[src/rtl/fetch_unit.sv]
// fetch_unit: sequential instruction fetch feeding execute through a small FIFO, with redirect/kill handling.
// Optional feature macro FETCH_ALIGN_CHECK_EN: misaligned redirects park the unit in FAULT until an aligned redirect.
module fetch_unit #(
    parameter logic [31:0] RESET_PC  = 32'h0000_0000,
    parameter int          BUF_DEPTH = 2
) (
    input  logic        clk,
    input  logic        rst,
    input  logic        redirect_valid,
    input  logic [31:0] redirect_pc,
    output logic        mem_req,
    output logic [31:0] mem_addr,
    input  logic        mem_ack,
    input  logic [31:0] mem_rdata,
    output logic        instr_valid,
    output logic [31:0] instr,
    output logic [31:0] instr_pc,
    input  logic        instr_ready,
    output logic        fetch_fault
);
    localparam int AW = $clog2(BUF_DEPTH);
    localparam logic [AW:0] FULL = (AW + 1)'(BUF_DEPTH);
`ifdef FETCH_ALIGN_CHECK_EN
    typedef enum logic [1:0] {IDLE, REQ, STALL, FAULT} state_t;
`else
    typedef enum logic [1:0] {IDLE, REQ, STALL} state_t;
`endif
    state_t        state_q, state_d, go_rpc, go_pend;
    logic [31:0]   addr_q, addr_d, pend_q, pend_d, rpc;
    logic          kill_q, kill_d, req_q, fault_q, fault_d;
    logic [31:0]   ibuf_q [BUF_DEPTH];
    logic [31:0]   pbuf_q [BUF_DEPTH];
    logic [AW-1:0] rd_q, wr_q;
    logic [AW:0]   cnt_q, cnt_d;
    logic          ack, push, pop;

`ifdef FETCH_ALIGN_CHECK_EN
    assign rpc     = redirect_pc;
    assign go_rpc  = (|redirect_pc[1:0]) ? FAULT : REQ;
    assign go_pend = (|pend_q[1:0]) ? FAULT : REQ;
    assign fault_d = (state_d == FAULT);
`else
    assign rpc     = redirect_pc & 32'hFFFF_FFFC;
    assign go_rpc  = REQ;
    assign go_pend = REQ;
    assign fault_d = 1'b0;
`endif

    assign ack   = (state_q == REQ) && mem_ack;
    assign push  = ack && !kill_q && !redirect_valid;
    assign pop   = (cnt_q != '0) && instr_ready && !redirect_valid;
    assign cnt_d = redirect_valid ? '0 : cnt_q + {{AW{1'b0}}, push} - {{AW{1'b0}}, pop};

    assign mem_req     = req_q;
    assign mem_addr    = addr_q;
    assign instr_valid = (cnt_q != '0);
    assign instr       = ibuf_q[rd_q];
    assign instr_pc    = pbuf_q[rd_q];
    assign fetch_fault = fault_q;

    // next fetch state, address and kill bookkeeping; redirect outranks everything else
    always_comb begin
        state_d = state_q;
        addr_d  = addr_q;
        kill_d  = kill_q;
        pend_d  = pend_q;
        if (redirect_valid) begin
            if (state_q == REQ && !mem_ack) begin
                kill_d = 1'b1;
                pend_d = rpc;
            end else begin
                kill_d  = 1'b0;
                addr_d  = rpc;
                state_d = go_rpc;
            end
        end else if (state_q == IDLE) begin
            state_d = REQ;
        end else if (state_q == STALL) begin
            state_d = (cnt_q < FULL) ? REQ : STALL;
        end else if (ack && kill_q) begin
            kill_d  = 1'b0;
            addr_d  = pend_q;
            state_d = go_pend;
        end else if (ack) begin
            addr_d  = addr_q + 32'd4;
            state_d = (cnt_d == FULL) ? STALL : REQ;
        end
    end

    // state, request/address registers and the instruction FIFO
    always_ff @(posedge clk or negedge rst) begin
        if (!rst) begin
            state_q <= IDLE;
            addr_q  <= RESET_PC;
            pend_q  <= '0;
            kill_q  <= 1'b0;
            req_q   <= 1'b0;
            fault_q <= 1'b0;
            rd_q    <= '0;
            wr_q    <= '0;
            cnt_q   <= '0;
            for (int i = 0; i < BUF_DEPTH; i++) begin
                ibuf_q[i] <= '0;
                pbuf_q[i] <= '0;
            end
        end else begin
            state_q <= state_d;
            addr_q  <= addr_d;
            pend_q  <= pend_d;
            kill_q  <= kill_d;
            req_q   <= (state_d == REQ);
            fault_q <= fault_d;
            cnt_q   <= cnt_d;
            if (redirect_valid) begin
                rd_q <= '0;
                wr_q <= '0;
            end else begin
                if (push) begin
                    ibuf_q[wr_q] <= mem_rdata;
                    pbuf_q[wr_q] <= addr_q;
                    wr_q         <= wr_q + 1'b1;
                end
                if (pop) rd_q <= rd_q + 1'b1;
            end
        end
    end
endmodule

[config.mk]
export PLATFORM = ihp-sg13g2
export DESIGN_NAME = fetch_unit
export DESIGN_NICKNAME = d
export VERILOG_FILES = /design/src/rtl/fetch_unit.sv
export SDC_FILE = /design/constraint.sdc
export NUM_CORES = 1
export LEC_CHECK = 0
export BUFFER_PORTS_ARGS = -buffer_cell sg13g2_buf_2
export CORE_MARGIN = 22
export CORE_UTILIZATION = 61
export CTS_CLUSTER_SIZE = 7
export DETAILED_ROUTE_END_ITERATION = 8
export HOLD_SLACK_MARGIN = 0.08
export PLACE_DENSITY = 0.92
export RECOVER_POWER = 25
export SYNTH_ARGS = -nofsm -noshare
export SYNTH_HDL_FRONTEND = slang
export SYNTH_SLANG_ARGS = --single-unit
[constraint.sdc]
create_clock -name clk -period 2.05 [get_ports clk]
set_clock_uncertainty 0.15 [all_clocks]
set_input_delay 0.205 -clock clk [delete_from_list [all_inputs] [get_ports clk]]
set_output_delay 0.205 -clock clk [all_outputs]
set_load 0.05 [all_outputs]
==> run summary <==
Ys flop type = dfrbpq_1
P_sw = 0.00427 W
Int Pwr = 0.0110 W
CP required = 1.69 ns
CP endpoint = instr[2]
Final period util = 0.930
Max transition margin = 0.794
Max Fclk = 524 MHz
Sw Share = 0.280
Cell variety after synth = 34
Setup crit start = rd_q
Comb pwr share = 0.275
Antenna Nets Post-Route = 0
Post-route core utilization = 0.778
Slowest cell delay on critical path = 0.31 ns
Unrepaired setup endpoints after global routing = false
Final setup viols = 0
Critical Path, Cell by Cell = buf_4, buf_4, buf_2, mux2_1, buf_2
R2R depth = 6
Top cells by count, synth = mux2_1, dfrbpq_1, o21ai_1
Final HPWL DP = 26100 µm
Sequential area share after synthesis = 0.553
Violated checks = max-fanout violations
Initial antenna violation count = 0
1st-iter DRT viols = 434
IO Port Bufs = 160
Cell area power density = 725 nW/µm²
Reg2reg setup slack = 0.24 ns
Setup bufs post-CTS = 0
# DRC = 0
Wire per inst = 35.3 µm
First-pass GRT wire length = 56500 µm
Via density per instance = 6.71
Layout net count = 1141
Mean Syn Cell Area = 22.5 µm²
Htree depth = 5
Arr. time, crit path = 1.55 ns
Gr usage total = 0.112
Yosys reg bits = 192
Vias post-DR = 7176
Clock Latency Late Sink = 0.37 ns
Slew at the pin with the worst max-slew slack = 0.515 ns
Worst hold path class = flop to flop
Max-Cap Viols = 0
Synthesized instance count = 755
Worst setup EP type = output pin
RePlAce Congestion = 0.574
Die Area = 44500 µm²
Grt total ovfl = 0
Post-synth top area share = 0.553
Core ar. = 27100 µm²
Setup TNS = 0 ns
Taps Inserted = 0
Status = finished with violations
Cell area after synthesis = 17000 µm²
WS Path Type = flop to output pin
Pin count of the biggest net entering global routing = 17
Startpoint Class = flop
Final min period = 1.91 ns
Sequential power share = 0.497
Pins over their fanout limit = 1
Clock buffer count from CTS = 49
Share of total power in the clock network = 0.227
Worst r2r dst = mem_addr[14]
# diodes = 0
Fin Hold WS = 0.164 ns
Worst path slowest cell = dfrbpq_1
I/O pin total = 168
CP Max Fanout = 8
Final hold vios = 0
First-pass DRT Iterations = 5
Crit path depth = 5
Largest cells by area after synthesis = dfrbpq_1, mux2_1, o21ai_1, buf_1, buf_2
Clock Sinks = 192
Largest delay share family, worst path = buffers and inverters
Count leader, synth = mux2_1
Root Buffer = buf_8
Number of global-route vias before repair = 7450
Die Y = 211 µm
Die Width = 211 µm
FF-to-FF Start = mem_addr[4]
Pleak = 586 nW
Peak VDD IR = 9.46 mV
# rows = 43
Reg clk slew, reported paths = 0.03 ns
CP Buf/Inv Count = 4
Max Slew Vio Count = 0
Area growth syn-to-layout = 23.9%
Synth Warn # = 1
Proportion of layout cells with a drive suffix above 1 = 0.207
Drt total wl = 37800 µm
CTS max path bufs = 3
Post-synth top area cell = dfrbpq_1
Initial Util = 0.628
CTS tree = built
[how the worst min path moves through the flow]
| stage | start | to | cells past startpoint | slack (ns) |
|---|---|---|---|---|
| global placement | ibuf_q[33] | ibuf_q[33] | 1 | 0.16 |
| CTS | ibuf_q[38] | ibuf_q[38] | 1 | 0.17 |
| global route | pbuf_q[63] | pbuf_q[63] | 1 | 0.17 |
| floorplan | rst | cnt_q[0] | 0 | 0.15 |
| finish | ibuf_q[23] | ibuf_q[23] | 1 | 0.16 |
| detailed placement | pend_q[4] | pend_q[4] | 1 | 0.16 |
[sequential cells by signal, summed over array words and instances, names as in the netlist]
signal    flops
cnt_q         2
ibuf_q       64
wr_q          1
mem_addr     30
rd_q          1
pend_q       30
kill_q        1
state_q       2
mem_req       1
pbuf_q       60
[worst reg2reg max path: cells and delay by family, from the launching register on]
family                 cells  stage delay (ns)
AND/OR/NAND/NOR            3             0.86
flip-flops                 1             0.27
buffers and inverters      1             0.21
AO/OA/AOI/OAI              1             0.11
XOR/XNOR                   1             0.07
[cell usage in the layout (no fill, tap or decap), types with 14 or more instances in the layout]
cell type	count
a21o_1	15
a21oi_1	16
a221oi_1	14
buf_1	105
buf_16	16
buf_2	162
buf_8	34
dfrbpq_1	192
dlygate4sd3_1	67
inv_1	14
mux2_1	222
nand2_1	17
nand3_1	17
nor2_1	21
o21ai_1	45
[power groups by stage]
stage          Sequential [W]  Combinational [W]  Clock, W
6_report              0.00759            0.00420   0.00347
3_5_place_dp          0.00759            0.00405         0
2_1_floorplan         0.00753            0.00292         0
5_1_grt               0.00769            0.00443   0.00363
3_3_place_gp          0.00752            0.00396         0
4_1_cts               0.00757            0.00418   0.00346
[routing by layer]
layer   vias to the layer above  wire length [µm]  GRT usage
Metal5                        -                72          0
Metal4                        8              1710    0.00517
Metal3                      264             16300      0.172
Metal2                     3433             19700      0.284
Metal1                     3471                 -          -
[cell type report]
cell class,count,area [µm²]
clock buffers,49,1500
fillers,918,6010
inverters,14,76.2
multi-input cells,471,6630
flip-flops and latches,192,9410
tie cells,5,36.3
repair buffers,339,3410
[through the flow]
stage | power [W] | setup slack, ns | cell area [µm²] | cells
after detailed placement | 0.0116 | 0.317 | 18500 | 954
after floorplan | 0.0105 | 0.470 | 17000 | 759
final | 0.0153 | 0.143 | 21100 | 1070
after global placement | 0.0115 | 0.361 | 18500 | 953
after global routing | 0.0157 | 0.0380 | 21100 | 1070
after CTS | 0.0152 | 0.00518 | 21100 | 1070
[logic make-up after synthesis]
family,after synthesis,synth area share
AOI/OAI and AO/OA,97,0.0602
other,1,0.000427
xor gates and xnor gates,23,0.0196
buffers and inverters,91,0.0560
muxes,222,0.237
and+or+nand+nor,129,0.0733
DFF,192,0.553
[timing repair]
item | 4_1_cts | 5_1_grt
resized for setup | 0 | 1
endpoints found under the setup margin | 0 | 8
endpoints found under the hold margin | 133 | 0
hold buffers | 67 | 0
No activity file was read; power rests on OpenSTA's default activity.
